`src/rtl/control_sequencer_if.sv`:
```
// Control-word write port, sync input and per-channel status/event outputs of
// control_sequencer, bundled so the sequencer and its driver share one definition.
interface control_sequencer_if #(
    parameter int NUM_CH = 2,
    parameter int SYNC_W = 2,
    parameter int MODE_W = 3
);
    localparam int CTRL_W = 6 * NUM_CH + SYNC_W + MODE_W;

    logic                  ctrl_wr;
    logic [CTRL_W-1:0]     ctrl_data;
    logic                  sync_tick;
    logic                  ctrl_ack;
    logic [NUM_CH-1:0]     ch_reset;
    logic [NUM_CH-1:0]     ch_start;
    logic [NUM_CH-1:0]     ch_stop;
    logic [NUM_CH-1:0]     ch_run;
    logic [NUM_CH-1:0]     ch_bank;
    logic [2*NUM_CH-1:0]   use_drifted;
    logic [SYNC_W-1:0]     sync_sel;
    logic [MODE_W-1:0]     mode;

    modport master (
        output ctrl_wr, ctrl_data, sync_tick,
        input  ctrl_ack, ch_reset, ch_start, ch_stop, ch_run, ch_bank,
               use_drifted, sync_sel, mode
    );

    modport slave (
        input  ctrl_wr, ctrl_data, sync_tick,
        output ctrl_ack, ch_reset, ch_start, ch_stop, ch_run, ch_bank,
               use_drifted, sync_sel, mode
    );
endinterface

```
`src/rtl/control_sequencer.sv`:
```
// Per-channel pattern sequencer: edge-detects command bits of a written control
// word against a shadow copy and runs one IDLE/ARMED/RUNNING FSM per channel.
module control_sequencer #(
    parameter int NUM_CH = 2,
    parameter int SYNC_W = 2,
    parameter int MODE_W = 3
) (
    input logic                 clk,
    input logic                 reset,
    control_sequencer_if.slave  bus
);
    localparam int CTRL_W = 6 * NUM_CH + SYNC_W + MODE_W;

    typedef enum logic [1:0] {
        ST_IDLE,
        ST_ARMED,
        ST_RUNNING
    } ch_state_t;

    ch_state_t            state [NUM_CH];
    logic [NUM_CH-1:0]    pending;

    // Shadow of the command bits; drift, sync_sel and mode live in their output registers.
    logic [NUM_CH-1:0]    sh_reset, sh_start, sh_stop, sh_switch;

    logic [NUM_CH-1:0]    wr_reset, wr_start, wr_stop, wr_switch;
    logic [2*NUM_CH-1:0]  wr_drift;
    logic [SYNC_W-1:0]    wr_sync_sel;
    logic [MODE_W-1:0]    wr_mode;
    logic [NUM_CH-1:0]    edge_reset, edge_start, edge_stop, edge_switch;

    for (genvar g = 0; g < NUM_CH; g++) begin : g_field
        assign wr_reset[g]         = bus.ctrl_data[6*g];
        assign wr_start[g]         = bus.ctrl_data[6*g+1];
        assign wr_stop[g]          = bus.ctrl_data[6*g+2];
        assign wr_switch[g]        = bus.ctrl_data[6*g+3];
        assign wr_drift[2*g +: 2]  = bus.ctrl_data[6*g+4 +: 2];
    end

    assign wr_sync_sel = bus.ctrl_data[6*NUM_CH +: SYNC_W];
    assign wr_mode     = bus.ctrl_data[CTRL_W-1 -: MODE_W];

    // Only 0->1 transitions against the previous word are commands.
    assign edge_reset  = {NUM_CH{bus.ctrl_wr}} & wr_reset  & ~sh_reset;
    assign edge_start  = {NUM_CH{bus.ctrl_wr}} & wr_start  & ~sh_start;
    assign edge_stop   = {NUM_CH{bus.ctrl_wr}} & wr_stop   & ~sh_stop;
    assign edge_switch = {NUM_CH{bus.ctrl_wr}} & wr_switch & ~sh_switch;

    // NOTE: every signal written in always_comb gets a default first so no latch is inferred.
    always_comb begin
        bus.ch_run = '0;
        for (int i = 0; i < NUM_CH; i++) begin
            bus.ch_run[i] = (state[i] == ST_RUNNING);
        end
    end

    // NOTE: sequential state uses non-blocking assignments only, so every flop
    // samples pre-edge values regardless of statement order.
    always_ff @(posedge clk) begin
        if (reset) begin
            for (int i = 0; i < NUM_CH; i++) begin
                state[i] <= ST_IDLE;
            end
            pending         <= '0;
            sh_reset        <= '0;
            sh_start        <= '0;
            sh_stop         <= '0;
            sh_switch       <= '0;
            bus.ctrl_ack    <= 1'b0;
            bus.ch_reset    <= '0;
            bus.ch_start    <= '0;
            bus.ch_stop     <= '0;
            bus.ch_bank     <= '0;
            bus.use_drifted <= '0;
            bus.sync_sel    <= '0;
            bus.mode        <= '0;
        end else begin
            bus.ctrl_ack <= bus.ctrl_wr;
            bus.ch_reset <= '0;
            bus.ch_start <= '0;
            bus.ch_stop  <= '0;

            if (bus.ctrl_wr) begin
                sh_reset        <= wr_reset;
                sh_start        <= wr_start;
                sh_stop         <= wr_stop;
                sh_switch       <= wr_switch;
                bus.use_drifted <= wr_drift;
                bus.sync_sel    <= wr_sync_sel;
                bus.mode        <= wr_mode;
            end

            // Priority reset > stop > start; sync_tick is judged against the pre-write state.
            for (int i = 0; i < NUM_CH; i++) begin
                if (edge_reset[i]) begin
                    state[i]        <= ST_IDLE;
                    pending[i]      <= 1'b0;
                    bus.ch_bank[i]  <= 1'b0;
                    bus.ch_reset[i] <= 1'b1;
                end else if (edge_stop[i]) begin
                    if (state[i] != ST_IDLE) begin
                        state[i]       <= ST_IDLE;
                        pending[i]     <= 1'b0;
                        bus.ch_stop[i] <= 1'b1;
                    end
                end else begin
                    case (state[i])
                        ST_IDLE: begin
                            if (edge_start[i]) begin
                                if (wr_sync_sel == '0) begin
                                    state[i]        <= ST_RUNNING;
                                    bus.ch_start[i] <= 1'b1;
                                end else begin
                                    state[i] <= ST_ARMED;
                                end
                            end
                        end
                        ST_ARMED: begin
                            if (bus.sync_tick) begin
                                state[i]        <= ST_RUNNING;
                                bus.ch_start[i] <= 1'b1;
                            end
                        end
                        ST_RUNNING: begin
                            // A switch arriving while one is pending is absorbed, never double-toggles.
                            if (pending[i] && bus.sync_tick) begin
                                bus.ch_bank[i] <= ~bus.ch_bank[i];
                                pending[i]     <= 1'b0;
                            end else if (edge_switch[i]) begin
                                pending[i] <= 1'b1;
                            end
                        end
                        default: state[i] <= ST_IDLE;
                    endcase
                end
            end
        end
    end
endmodule

```
`src/flat_wrapper.sv`:
```
// flat-port wrapper written by rule: the top's interface ports become plain ports
module control_sequencer_flat 
#(
    parameter int NUM_CH = 2,
    parameter int SYNC_W = 2,
    parameter int MODE_W = 3
)
  (clk, reset, bus_ctrl_wr, bus_ctrl_data, bus_sync_tick, bus_ctrl_ack, bus_ch_reset, bus_ch_start, bus_ch_stop, bus_ch_run, bus_ch_bank, bus_use_drifted, bus_sync_sel, bus_mode);
  control_sequencer_if #(.NUM_CH(NUM_CH), .SYNC_W(SYNC_W), .MODE_W(MODE_W)) bus_i ();
  input logic clk;
  input logic reset;
  input wire logic [$bits(bus_i.ctrl_wr)-1:0] bus_ctrl_wr;
  input wire logic [$bits(bus_i.ctrl_data)-1:0] bus_ctrl_data;
  input wire logic [$bits(bus_i.sync_tick)-1:0] bus_sync_tick;
  output wire logic [$bits(bus_i.ctrl_ack)-1:0] bus_ctrl_ack;
  output wire logic [$bits(bus_i.ch_reset)-1:0] bus_ch_reset;
  output wire logic [$bits(bus_i.ch_start)-1:0] bus_ch_start;
  output wire logic [$bits(bus_i.ch_stop)-1:0] bus_ch_stop;
  output wire logic [$bits(bus_i.ch_run)-1:0] bus_ch_run;
  output wire logic [$bits(bus_i.ch_bank)-1:0] bus_ch_bank;
  output wire logic [$bits(bus_i.use_drifted)-1:0] bus_use_drifted;
  output wire logic [$bits(bus_i.sync_sel)-1:0] bus_sync_sel;
  output wire logic [$bits(bus_i.mode)-1:0] bus_mode;
  assign bus_i.ctrl_wr = bus_ctrl_wr;
  assign bus_i.ctrl_data = bus_ctrl_data;
  assign bus_i.sync_tick = bus_sync_tick;
  assign bus_ctrl_ack = bus_i.ctrl_ack;
  assign bus_ch_reset = bus_i.ch_reset;
  assign bus_ch_start = bus_i.ch_start;
  assign bus_ch_stop = bus_i.ch_stop;
  assign bus_ch_run = bus_i.ch_run;
  assign bus_ch_bank = bus_i.ch_bank;
  assign bus_use_drifted = bus_i.use_drifted;
  assign bus_sync_sel = bus_i.sync_sel;
  assign bus_mode = bus_i.mode;
  control_sequencer #(.NUM_CH(NUM_CH), .SYNC_W(SYNC_W), .MODE_W(MODE_W)) u_core (.clk(clk), .reset(reset), .bus(bus_i));
endmodule
```
`config.mk`:
```
export PLATFORM = asap7
export DESIGN_NAME = control_sequencer_flat
export DESIGN_NICKNAME = d
export VERILOG_FILES = /design/src/rtl/control_sequencer_if.sv /design/src/rtl/control_sequencer.sv /design/src/flat_wrapper.sv
export SDC_FILE = /design/constraint.sdc
export NUM_CORES = 1
export LEC_CHECK = 0
export BUFFER_PORTS_ARGS = -buffer_cell BUFx2_ASAP7_75t_R
export CORE_MARGIN = 1
export CORE_UTILIZATION = 48
export CORNER = BC
export CTS_CLUSTER_SIZE = 14
export DETAILED_ROUTE_END_ITERATION = 8
export GPL_ROUTABILITY_DRIVEN = 0
export PLACE_DENSITY_LB_ADDON = 0.12
export SETUP_SLACK_MARGIN = 15.0
export SLEW_MARGIN = 20
export SYNTH_ARGS = -nofsm -noshare
export SYNTH_HDL_FRONTEND = slang
export SYNTH_SLANG_ARGS = --single-unit
```
`constraint.sdc`:
```
# times in ps, capacitances in fF
create_clock -name clk -period 140 [get_ports clk]
set_clock_uncertainty 10 [all_clocks]
set_input_delay 14 -clock clk [delete_from_list [all_inputs] [get_ports clk]]
set_output_delay 14 -clock clk [all_outputs]
set_load 3 [all_outputs]
```
======== Word level (Yosys, flattened, before mapping) ========
Memory sizes are Yosys's and may differ from the RTL's.
Cells that the tools add are included.
operators by class
  mux-type cells .......................... 89
  add/subtract/negate cells ............... 0
  div/mod/pow operators ................... 0
  bitwise gates (word level) .............. 28
  shift operators ......................... 0
  multipliers ............................. 0
  magnitude comparators ................... 0
  reductions and logical operators ........ 21
  eq/ne operators ......................... 6
operators with widths
  cell                count
  $mux 1              75
  $mux 2              12
  $and 2x2->2         8
  $or 1x1->1          12
  $reduce_and 3->1    4
  $reduce_or 3->1     4
  $not 2->2           4
  $reduce_bool 2->1   4
  $logic_not 2->1     3
  $reduce_bool 3->1   2
  $eq 2x1->1 const B  2
  $eq 2x2->1 const B  2
  $ne 2x2->1 const B  2
  $not 1->1           4
  $pmux 1 s2          2
  $reduce_or 2->1     2
  $logic_and 1x1->1   2
word-level totals
  output and inout port bits .............. 20
  flip-flop bits (word level) ............. 28
  memories ................................ 1
  input port bits ......................... 21
  latch bits .............................. 0
  memory bits (writable) .................. 4
  ROM bits ................................ 0
memory list
  memory        words  bits a word  rd ports  clocked after Yosys merged registers in  write ports  line                     RTL
  u_core.state  2      2            2         0                                        2            control_sequencer.sv:20  ch_state_t state [NUM_CH];

======== Longest topological paths before layout ========
Gate-level depths: netlist of the first run.
  depth after elaboration ................. 12
  depth in mapped cells ................... 6

======== Worst setup path after synthesis of the first run ========
No wires, ideal clock.
  path kind ............................... flip-flop to flip-flop
  start point ............................. register u_core.sh_stop[0]
  end point ............................... register, netlist name u_core.bus.ch_bank[0]
  arrival time ............................ 132.3 ps
  stages on the path, launching flop included .. 5
  required time ........................... 115.0 ps
  library setup time ...................... 15.0 ps
  slack ................................... -17.3 ps
  cell sequence ........................... DFFHQNx1 > AND3x2 > OR5x1 > XNOR2x2 > AND2x2
between the ends
  cells in the longest elaborated chain, start to end .. 4
ends and longest elaborated chain
  item                        line                     RTL
  start: declaration          control_sequencer.sv:24  logic [NUM_CH-1:0] sh_reset, sh_start, sh_stop, sh_switch;
  start signal: assignment    control_sequencer.sv:86  sh_stop <= wr_stop;
  $not 2->2                   control_sequencer.sv:46  assign edge_stop = {NUM_CH{bus.ctrl_wr}} & wr_stop & ~sh_stop;
  $and 2x2->2                 control_sequencer.sv:46
  $not 1->1 (no line)         --
  $reduce_and 3->1 (no line)  --
No other way between the ends.
A chain may end at the register's enable or synchronous reset.

==> results.yml, run 1 <==
pwr:
  leakagePower_uw: 0.0210
  powerDensity_nw_per_um2: 22400
  ir_drop_uv: 6960
finish:
  fin_area_um2: 31.2
  nets: 289
  layout_common_cells: "BUFx2 (65), BUFx3 (47), DFFHQNx1 (31), INVx1 (24), NAND2x1 (21)"
  layout.cells.most_common: "BUFx2"
  antenna_cells: 0
  stdcell_count: 312
  syn2layout_area_growth_pct: 52.8
  drive_above_1_share_pct: 60.5
flow_run:
  maxCapViolCount: 0
yosys:
  synthCells: 154
  synthTopCellsByArea: "DFFHQNx1 (46%), OA211x2 (9.7%), NAND2x1 (9.0%), INVx1 (5.8%), AND3x1 (3.4%)"
  ys_seq_area_share_pct: 45.7
  synth_top_flop_cell: "DFFHQNx1"
  syn-num-nets: 175
  synth.largest_area_cell: "DFFHQNx1"
  yosys.area.top_type_share_pct: 45.7
  synth_area_per_cell_um2: 0.133
  ys_warn_count: 1
  synth.distinct_cells: 30
  ys_ff_latch: 32
  syn-cell-area_um2: 20.4
  synthArstFlopShare_pct: 0
run_status:
  violations: "setup timing"
  status: "finished with violations"
critical_path:
  crit_path_max_incr_delay_ps: 52
  crit_chain: "BUFx6f, OR5x1, XNOR2x2, AND2x2"
  worstSetupStartpointType: "register"
  cp_max_fo: 4
  required_ps: 161
  cp.arrival_ps: 176
  cp_slowest_cell: "DFFHQNx2"
  crit_type: "reg2reg"
  end_kind: "register"
clocking:
  clkSinkCount: 32
  h-tree-depth: 2
  ctsLongestPathBuffers: 2
  clock_latency_ps: 36
  cts_tree: "built"
  clock-root-buffer: "BUFx2"
  cts_buffers: 5
  clkTransAtPathRegs_ps: 20
sta:
  rsz0062_at_grt: "yes"
  fmax_ghz: 6.44
  slew_headroom_pct: 89.9
  final.min_clock_period_ps: 155
  post-route-period-util_pct: 111
  worst_slack_ps: -15.2
  drv_slew: 0
  finalSetupViolations: 9
  tightest_slew_ps: 32.4
  hold_viol_final: 0
route:
  drc: 0
  avgRoutedWirePerCell_um: 1.43
  ant_nets: 0
  routed_wl_um: 446
  drtIter0Drc: 23
  vias_per_cell: 5.68
  vias: 1772
  drt-pass1-iter-count: 3
min_path:
  min_path_type: "in2reg"
floorplanning:
  die_w_um: 8.52
  dieArea_um2: 72.6
  rows: 23
  num_io_pins: 41
  initial_core_util_pct: 50.7
  core_um2: 40.2
  die_h_um: 8.52
global_route:
  grt_max_degree: 22
  grt_pass1_wl_um: 734
  overflow: 0
  grt_pass1_vias: 1789
  track_usage_pct: 8.17
placement:
  place_area_um2: 26.0
  placed_cells: 254
  hpwl_um: 311
  numPortBuffers: 40
report_power, final:
group / internal, uW / switching (uW) / leakage [uW]
combinational: 101 / 73.9 / 0.0155
clock: 48.5 / 104 / 0.000217
sequential: 361 / 10.4 / 0.00523
total: 510 / 189 / 0.0210
area by class of cell:
type	count	area [um^2]
sequential	32	9.35
clock buffer	5	0.365
fill	199	9.05
multi-input combinational	87	9.35
inverter	28	1.28
tap	46	1.34
timing repair buffer	114	9.51
logic make-up (layout without fill, tap and decap cells):
family                 after synthesis  in the layout  synth area share (%)
AO/OA/AOI/OAI                       30             30                  17.0
XOR/XNOR                             2              2                  1.57
buffers and inverters               35            147                  9.93
flip-flops                          32             32                  45.7
AND/OR/NAND/NOR                     55             55                  25.8
stage by stage:
step | total power, uW | setup TNS [ps] | setup slack, ps | utilization, % | hold WS (ps)
6_report | 699 | -75.6 | -15.2 | 77.5 | 2.57
5_1_grt | 720 | -112 | -17.4 | 77.5 | 0.144
4_1_cts | 693 | -63.8 | -14.3 | 75.4 | 0.0318
3_5_place_dp | 515 | -67.0 | -16.0 | 64.5 | 18.6
3_3_place_gp | 513 | -50.9 | -11.8 | 64.5 | 18.2
2_1_floorplan | 466 | -78.5 | -17.3 | - | 3.46
layer usage:
| metal | routed length (um) | GRT usage [%] | up-vias |
|---|---|---|---|
| M1 | - | - | 741 |
| M2 | 149 | 14.0 | 921 |
| M3 | 234 | 18.5 | 81 |
| M4 | 34 | 3.84 | 29 |
| M5 | 28 | 3.22 | 0 |
| M6 | 0 | 0 | 0 |
| M7 | 0 | 0 | - |
state kept, by name, summed over array words and instances, names as in the netlist:
signal,count
u_core.bus.sync_sel,2
u_core.bus.mode,3
u_core.bus.use_drifted,4
u_core.bus.ch_start,2
u_core.state,4
u_core.pending,2
u_core.sh_reset,2
u_core.sh_switch,2
u_core.sh_stop,2
u_core.bus.ch_reset,2
u_core.bus.ch_bank,2
u_core.bus.ctrl_ack,1
u_core.sh_start,2
u_core.bus.ch_stop,2
path summary, 6_finish.rpt:
path	from	to	slack (ps)	cells past startpoint
setup / recovery	u_core.state[0][1]	u_core.bus.ch_bank[0]	-15	4
setup reg to reg	u_core.state[0][1]	u_core.bus.ch_bank[0]	-15	4
hold / removal	bus_ctrl_data[8]	u_core.sh_stop[1]	3	3
hold reg to reg	u_core.pending[0]	u_core.pending[0]	37	2
worst max-delay path: cells and delay by family, from the launching register on:
kind          cells  cell delay, ps
buf+inv           1              18
flops             1              52
xor+xnor          1              22
simple gates      2              48
synthesized netlist by cell type (2+ instances only):
cell type,n
AOI21x1,2
NOR2x1,3
DFFHQNx1,32
AO22x1,3
AND2x2,6
AND4x1,4
AO21x1,2
OR5x1,2
BUFx2,4
NAND2x1,21
INVx1,27
OA211x2,17
XNOR2x2,2
OA21x2,3
NAND3x1,2
OR2x2,2
AND3x1,8
AND4x2,2
repair_timing:
action                                  in CTS  in global routing
setup buffers                               13                  5
pin swaps                                    9                  8
endpoints found under the setup margin      23                 26
cloned                                       0                  0
resized for setup                           19                  7
hold buffers                                32                  3
hold endpoints to repair                    23                  4
(Power assumes the default switching activity.)
==> run 2: changes to the inputs <==
--- a/config.mk
+++ b/config.mk
@@ -6,6 +6,7 @@
 export NUM_CORES = 1
 export LEC_CHECK = 0
 export BUFFER_PORTS_ARGS = -buffer_cell BUFx2_ASAP7_75t_R
+export CORE_ASPECT_RATIO = 0.75
 export CORE_MARGIN = 1
 export CORE_UTILIZATION = 48
 export CORNER = BC
==> run 2 against run 1 <==
The flow still finishes with violations (setup timing). Worst setup slack better by 1.7 ps. Hold slack got worse by 0.084 ps. Cell area decreased by 2.7%. Register-to-register slack gained 2 ps. Sequential cell count stayed put. Highest routed layer unchanged. Final cell count shrank 3.8%. Via count down 3.6%. Total power down 1.1%. Global-route usage shrank 0.70 points. Combinational power fell by 3%. Non-clock buffer count shrank 6.
==> results.yml, run 2 (synthesis results as in run 1) <==
sta:
  finalSetupViolations: 9
  hold_viol_final: 0
  final.min_clock_period_ps: 154
  fmax_ghz: 6.51
  rsz0062_at_grt: "yes"
  tightest_slew_ps: 31.3
  slew_headroom_pct: 90.2
  drv_slew: 0
  worst_slack_ps: -13.5
  post-route-period-util_pct: 110
route:
  vias: 1709
  dr_wl_m3_um: 201
  drc: 0
  drt-pass1-iter-count: 3
  ant_nets: 0
  routed_wl_um: 412
  m2Wirelength_um: 150
  drtIter0Drc: 15
  vias_per_cell: 5.70
  avgRoutedWirePerCell_um: 1.37
  wl_m4_um: 39
critical_path:
  worstSetupStartpointType: "register"
  cp.arrival_ps: 174
  cp_slowest_cell: "DFFHQNx1"
  required_ps: 161
  end_kind: "register"
  crit_type: "reg2reg"
  crit_chain: "BUFx3, INVx2, OR5x1, XNOR2x2, AND2x2"
  cp_max_fo: 4
  reg2regPathDepth: 5
  crit_path_max_incr_delay_ps: 42
pwr:
  powerDensity_nw_per_um2: 22800
  ir_drop_uv: 5670
  leakagePower_uw: 0.0207
  power_uw: 691
finish:
  reg.largest.list: "u_core.bus.use_drifted x4, u_core.state x4, u_core.bus.mode x3"
  drive_above_1_share_pct: 59.2
  layout.cells.most_common: "BUFx2"
  antenna_cells: 0
  syn2layout_area_growth_pct: 48.7
  layout_common_cells: "BUFx2 (65), BUFx3 (41), DFFHQNx1 (31), INVx1 (25), NAND2x1 (20)"
  nets: 283
floorplanning:
  die_h_um: 7.65
  num_io_pins: 41
  rows: 20
  core_um2: 40.2
  dieArea_um2: 72.9
  die_w_um: 9.53
  initial_core_util_pct: 50.7
clocking:
  clock_latency_ps: 35
  cts_buffers: 5
  cts_tree: "built"
  ctsLongestPathBuffers: 2
  h-tree-depth: 2
  clock-root-buffer: "BUFx2"
  clkSinkCount: 32
  clkTransAtPathRegs_ps: 19
run_status:
  status: "finished with violations"
  violations: "setup timing"
min_path:
  whs_path_depth: 3
  min_path_type: "in2reg"
global_route:
  track_usage_pct: 7.47
  grt_pass1_vias: 1723
  grt_max_degree: 24
  grt_pass1_wl_um: 691
  overflow: 0
placement:
  place_ws_ps: -17.8
  hpwl_um: 284
  numPortBuffers: 40
flow_run:
  maxCapViolCount: 0
## run 2: critical path, delay by kind of cell (launching register included)
| family | cells | cell delay (ps) |
|---|---|---|
| xor gates and xnor gates | 1 | 23 |
| and+or+nand+nor | 2 | 49 |
| buffers and inverters | 2 | 24 |
| DFF | 1 | 42 |
## run 2: layout make-up
type / instances / area, um^2
clock buffers: 5 / 0.365
fillers: 220 / 9.89
inverters: 28 / 1.27
multi-input cells: 87 / 9.23
flip-flops and latches: 32 / 9.35
well taps: 40 / 1.17
repair buffers: 108 / 8.98
## run 2: report_power, final
group	internal [uW]	total (uW)	switching [uW]
Combinational	96.6	169	72.6
Sequential	361	371	9.94
Clock	48.5	151	102
Total	506	691	185
## run 2: per-stage QoR
stage / utilization (%) / std cells / hold slack [ps] / instance area, um^2 / setup TNS [ps]
floorplan: - / 154 / 3.46 / 20.5 / -78.5
global placement: 62.9 / 244 / 18.0 / 25.3 / -64.3
finish: 75.4 / 300 / 2.49 / 30.4 / -56.8
CTS: 74.5 / 297 / 0.195 / 30.0 / -51.9
detailed placement: 62.9 / 244 / 17.9 / 25.3 / -75.2
global route: 75.4 / 300 / 0.638 / 30.4 / -94.5
## run 2: worst paths after layout
check	start	endpoint	slack (ps)
worst min-delay path	bus_ctrl_data[13]	u_core.bus.sync_sel[1]	2
worst max register to register	u_core.state[0][0]	u_core.bus.ch_bank[0]	-14
worst max-delay path	u_core.state[0][0]	u_core.bus.ch_bank[0]	-14
worst min register to register	u_core.pending[0]	u_core.pending[0]	37
## run 2: routing by layer
layer | track usage [%] | share of wire, %
M2 | 14.7 | 36
M3 | 14.7 | 49
M4 | 3.94 | 9.5
M5 | 3.41 | 5.1
M6 | 0 | 0
M7 | 0 | 0
## run 2: repair_timing
item | 4_1_cts | 5_1_grt
pin swaps | 12 | 5
setup buffers | 15 | 0
endpoints found under the hold margin | 25 | 3
hold buffers | 33 | 3
setup endpoints to repair | 23 | 28
gates resized for setup | 23 | 7
==> run 3: changes to the inputs <==
--- a/config.mk
+++ b/config.mk
@@ -5,10 +5,13 @@
 export SDC_FILE = /design/constraint.sdc
 export NUM_CORES = 1
 export LEC_CHECK = 0
+export ABC_AREA = 1
 export BUFFER_PORTS_ARGS = -buffer_cell BUFx2_ASAP7_75t_R
+export CELL_PAD_IN_SITES_DETAIL_PLACEMENT = 1
+export CELL_PAD_IN_SITES_GLOBAL_PLACEMENT = 1
 export CORE_ASPECT_RATIO = 0.75
 export CORE_MARGIN = 1
-export CORE_UTILIZATION = 48
+export CORE_UTILIZATION = 38
 export CORNER = BC
 export CTS_CLUSTER_SIZE = 14
 export DETAILED_ROUTE_END_ITERATION = 8
==> run 3 against run 2 <==
Final cell count increased by 18%. Combinational power rose by 28%. The flow still finishes with violations (setup timing). Die area increased by 30%. Critical path depth unchanged. Sequential cell count unchanged. First-iteration DRC count shrank 6.7%. Wire length is 27% higher. Largest power group unchanged. Sequential share of layout area down 4.3 points.
==> results.yml, run 3 <==
run_status:
  status: "finished with violations"
  violations: "setup timing"
critical_path:
  cp_slowest_cell: "DFFHQNx1"
  cp.arrival_ps: 137
  required_ps: 116
  cp_max_fo: 2
  reg2reg_from: "u_core.state[0][0]"
  end_kind: "output pin"
  reg2regPathDepth: 7
  r2r_slack_ps: -15
  crit_chain: "INVx1, NAND2x1, INVx2, BUFx3, BUFx6f"
  r2r-end: "u_core.state[0][1]"
  worstSetupStartpointType: "register"
  cp_num_buf_inv: 4
  crit_path_max_incr_delay_ps: 43
  crit_family: "buffers and inverters"
  crit_type: "reg2out"
yosys:
  ys_ff_latch: 32
  synth.largest_area_cell: "DFFHQNx1"
  synthTopCellsByArea: "DFFHQNx1 (41%), OA21x2 (10%), INVx1 (6.9%), NAND2x1 (6.2%), NOR2x1 (5.8%)"
  synth_most_common_cell: "INVx1"
  yosys.area.top_type_share_pct: 41.2
  synth.distinct_cells: 26
  syn-cell-area_um2: 22.7
  ys_seq_area_share_pct: 41.2
  synth_top_flop_cell: "DFFHQNx1"
  ys_warn_count: 1
  syn-num-nets: 202
  synthArstFlopShare_pct: 0
  synth_commonest_cells: "INVx1 (36), DFFHQNx1 (32), OA21x2 (23), NAND2x1 (16), NOR2x1 (15)"
  synthCells: 181
  synth_area_per_cell_um2: 0.125
placement:
  numPortBuffers: 40
  hpwl_um: 379
sta:
  slew_headroom_pct: 86.2
  tightest_slew_ps: 44.3
  hold_viol_final: 0
  drv_slew: 0
  worst_slack_ps: -21.3
  fmax_ghz: 6.20
  final.min_clock_period_ps: 161
  finalSetupViolations: 10
  rsz0062_at_grt: "yes"
  post-route-period-util_pct: 115
  holdWs_ps: 1.74
  tns_ps: -111
global_route:
  grt_max_degree: 17
  overflow: 0
  track_usage_pct: 7.04
  grt_pass1_vias: 1973
  grt_pass1_wl_um: 848
route:
  routed_wl_um: 522
  dr_wl_m3_um: 275
  vias_per_cell: 5.30
  vias: 1881
  top_layer_used: "M5"
  drc: 0
  m2Wirelength_um: 196
  drtIter0Drc: 14
  wl_m4_um: 21
  avgRoutedWirePerCell_um: 1.47
  ant_nets: 0
  drt-pass1-iter-count: 2
floorplanning:
  core_um2: 57.4
  die_h_um: 8.69
  dieArea_um2: 94.8
  die_w_um: 10.9
  initial_core_util_pct: 39.5
  num_io_pins: 41
  rows: 24
finish:
  syn2layout_area_growth_pct: 55.7
  layout_common_cells: "BUFx2 (62), BUFx3 (62), DFFHQNx1 (31), INVx1 (29), OA21x2 (23)"
  multi_input_area_um2: 11.3
  reg.largest.list: "u_core.bus.use_drifted x4, u_core.state x4, u_core.bus.mode x3"
  antenna_cells: 0
  num-fill-cells: 468
  drive_above_1_share_pct: 60.9
  seq_area_um2: 9.35
  nets: 327
pwr:
  powerDensity_nw_per_um2: 24700
  ir_drop_uv: 5230
  leakagePower_uw: 0.0246
clocking:
  clock-root-buffer: "BUFx2"
  clkSinkCount: 32
  clock_latency_ps: 39
  h-tree-depth: 2
  cts_tree: "built"
  ctsLongestPathBuffers: 2
  cts_buffers: 5
  clkTransAtPathRegs_ps: 25
min_path:
  whs_path_depth: 5
  min_path_type: "in2reg"
  hold_path_end: "u_core.sh_start[1]"
  hp-start: "bus_ctrl_data[7]"
flow_run:
  maxCapViolCount: 0
[run 3: changes by cell type in the layout (fill, tap and decap cells not counted), sizes merged, moves of 8 or more]
cell | before | now
OAI21 | 1 | 9
INV | 28 | 38
BUF | 113 | 133
OA211 | 17 | 1
NOR2 | 3 | 18
OA21 | 3 | 23
[run 3: per-layer routing]
layer | vias to the layer above | global-route usage [%]
M1 | 809 | -
M2 | 978 | 13.1
M3 | 59 | 15.3
M4 | 35 | 2.51
M5 | 0 | 3.25
M6 | 0 | 0
M7 | - | 0
[run 3: final cells by class]
class                   instances  share of cell area (%)
well taps                      48                    3.97
repair buffers                125                    29.6
inverters                      38                    5.08
multi-input cells             104                    32.1
clock buffers                   8                    2.69
flip-flops and latches         32                    26.5
[run 3: how the worst max path moves through the flow]
| stage | slack [ps] | end | start | depth (start not counted) |
|---|---|---|---|---|
| floorplan | -20 | u_core.bus.ch_bank[1] | u_core.state[1][1] | 7 |
| global placement | -13 | u_core.state[1][0] | bus_ctrl_wr | 7 |
| detailed placement | -15 | u_core.state[0][1] | bus_ctrl_wr | 7 |
| CTS | -24 | bus_ch_run[1] | u_core.state[1][1] | 5 |
| global route | -27 | bus_ch_run[1] | u_core.state[1][1] | 5 |
| finish | -21 | bus_ch_run[1] | u_core.state[1][1] | 5 |
[run 3: worst register-to-register path, stage by stage (launching register included)]
cell and delay, ps:
DFFHQNx2 47, BUFx3 17, AND2x4 17, NAND2x2 9
NOR2x1 11, AOI22x1 15, NAND3x1 12, OAI21x1 11
[run 3: power breakdown]
part / switching, uW / internal, uW / total [uW]
Clock: 126 / 161 / 287
Combinational: 100 / 116 / 216
Sequential: 7.30 / 361 / 368
Total: 233 / 638 / 871
[run 3: cells by family (layout without fill, tap and decap cells)]
kind of cell           Yosys count  after routing  share of synthesized area (%)
AOI/OAI and AO/OA               45             45                           21.6
buffers and inverters           45            171                           10.6
DFF                             32             32                           41.2
and+or+nand+nor                 59             59                           26.6
[run 3: timing repair]
| item | CTS | global route |
|---|---|---|
| hold buffers | 33 | 4 |
| endpoints found under the setup margin | 25 | 32 |
| setup buffers | 12 | 5 |
| endpoints found under the hold margin | 21 | 4 |
| resized for setup | 27 | 9 |
| pin swaps | 11 | 13 |
[run 3: through the flow]
stage / cell area [um^2] / total power, uW / worst slack, ps / cells / util, %
2_1_floorplan: 23.0 / 494 / -19.8 / 181 / -
3_3_place_gp: 29.3 / 548 / -12.7 / 293 / 51.1
3_5_place_dp: 29.3 / 551 / -15.1 / 293 / 51.1
4_1_cts: 34.4 / 864 / -23.9 / 346 / 59.9
5_1_grt: 35.3 / 895 / -27.0 / 355 / 61.5
6_report: 35.3 / 871 / -21.3 / 355 / 61.5
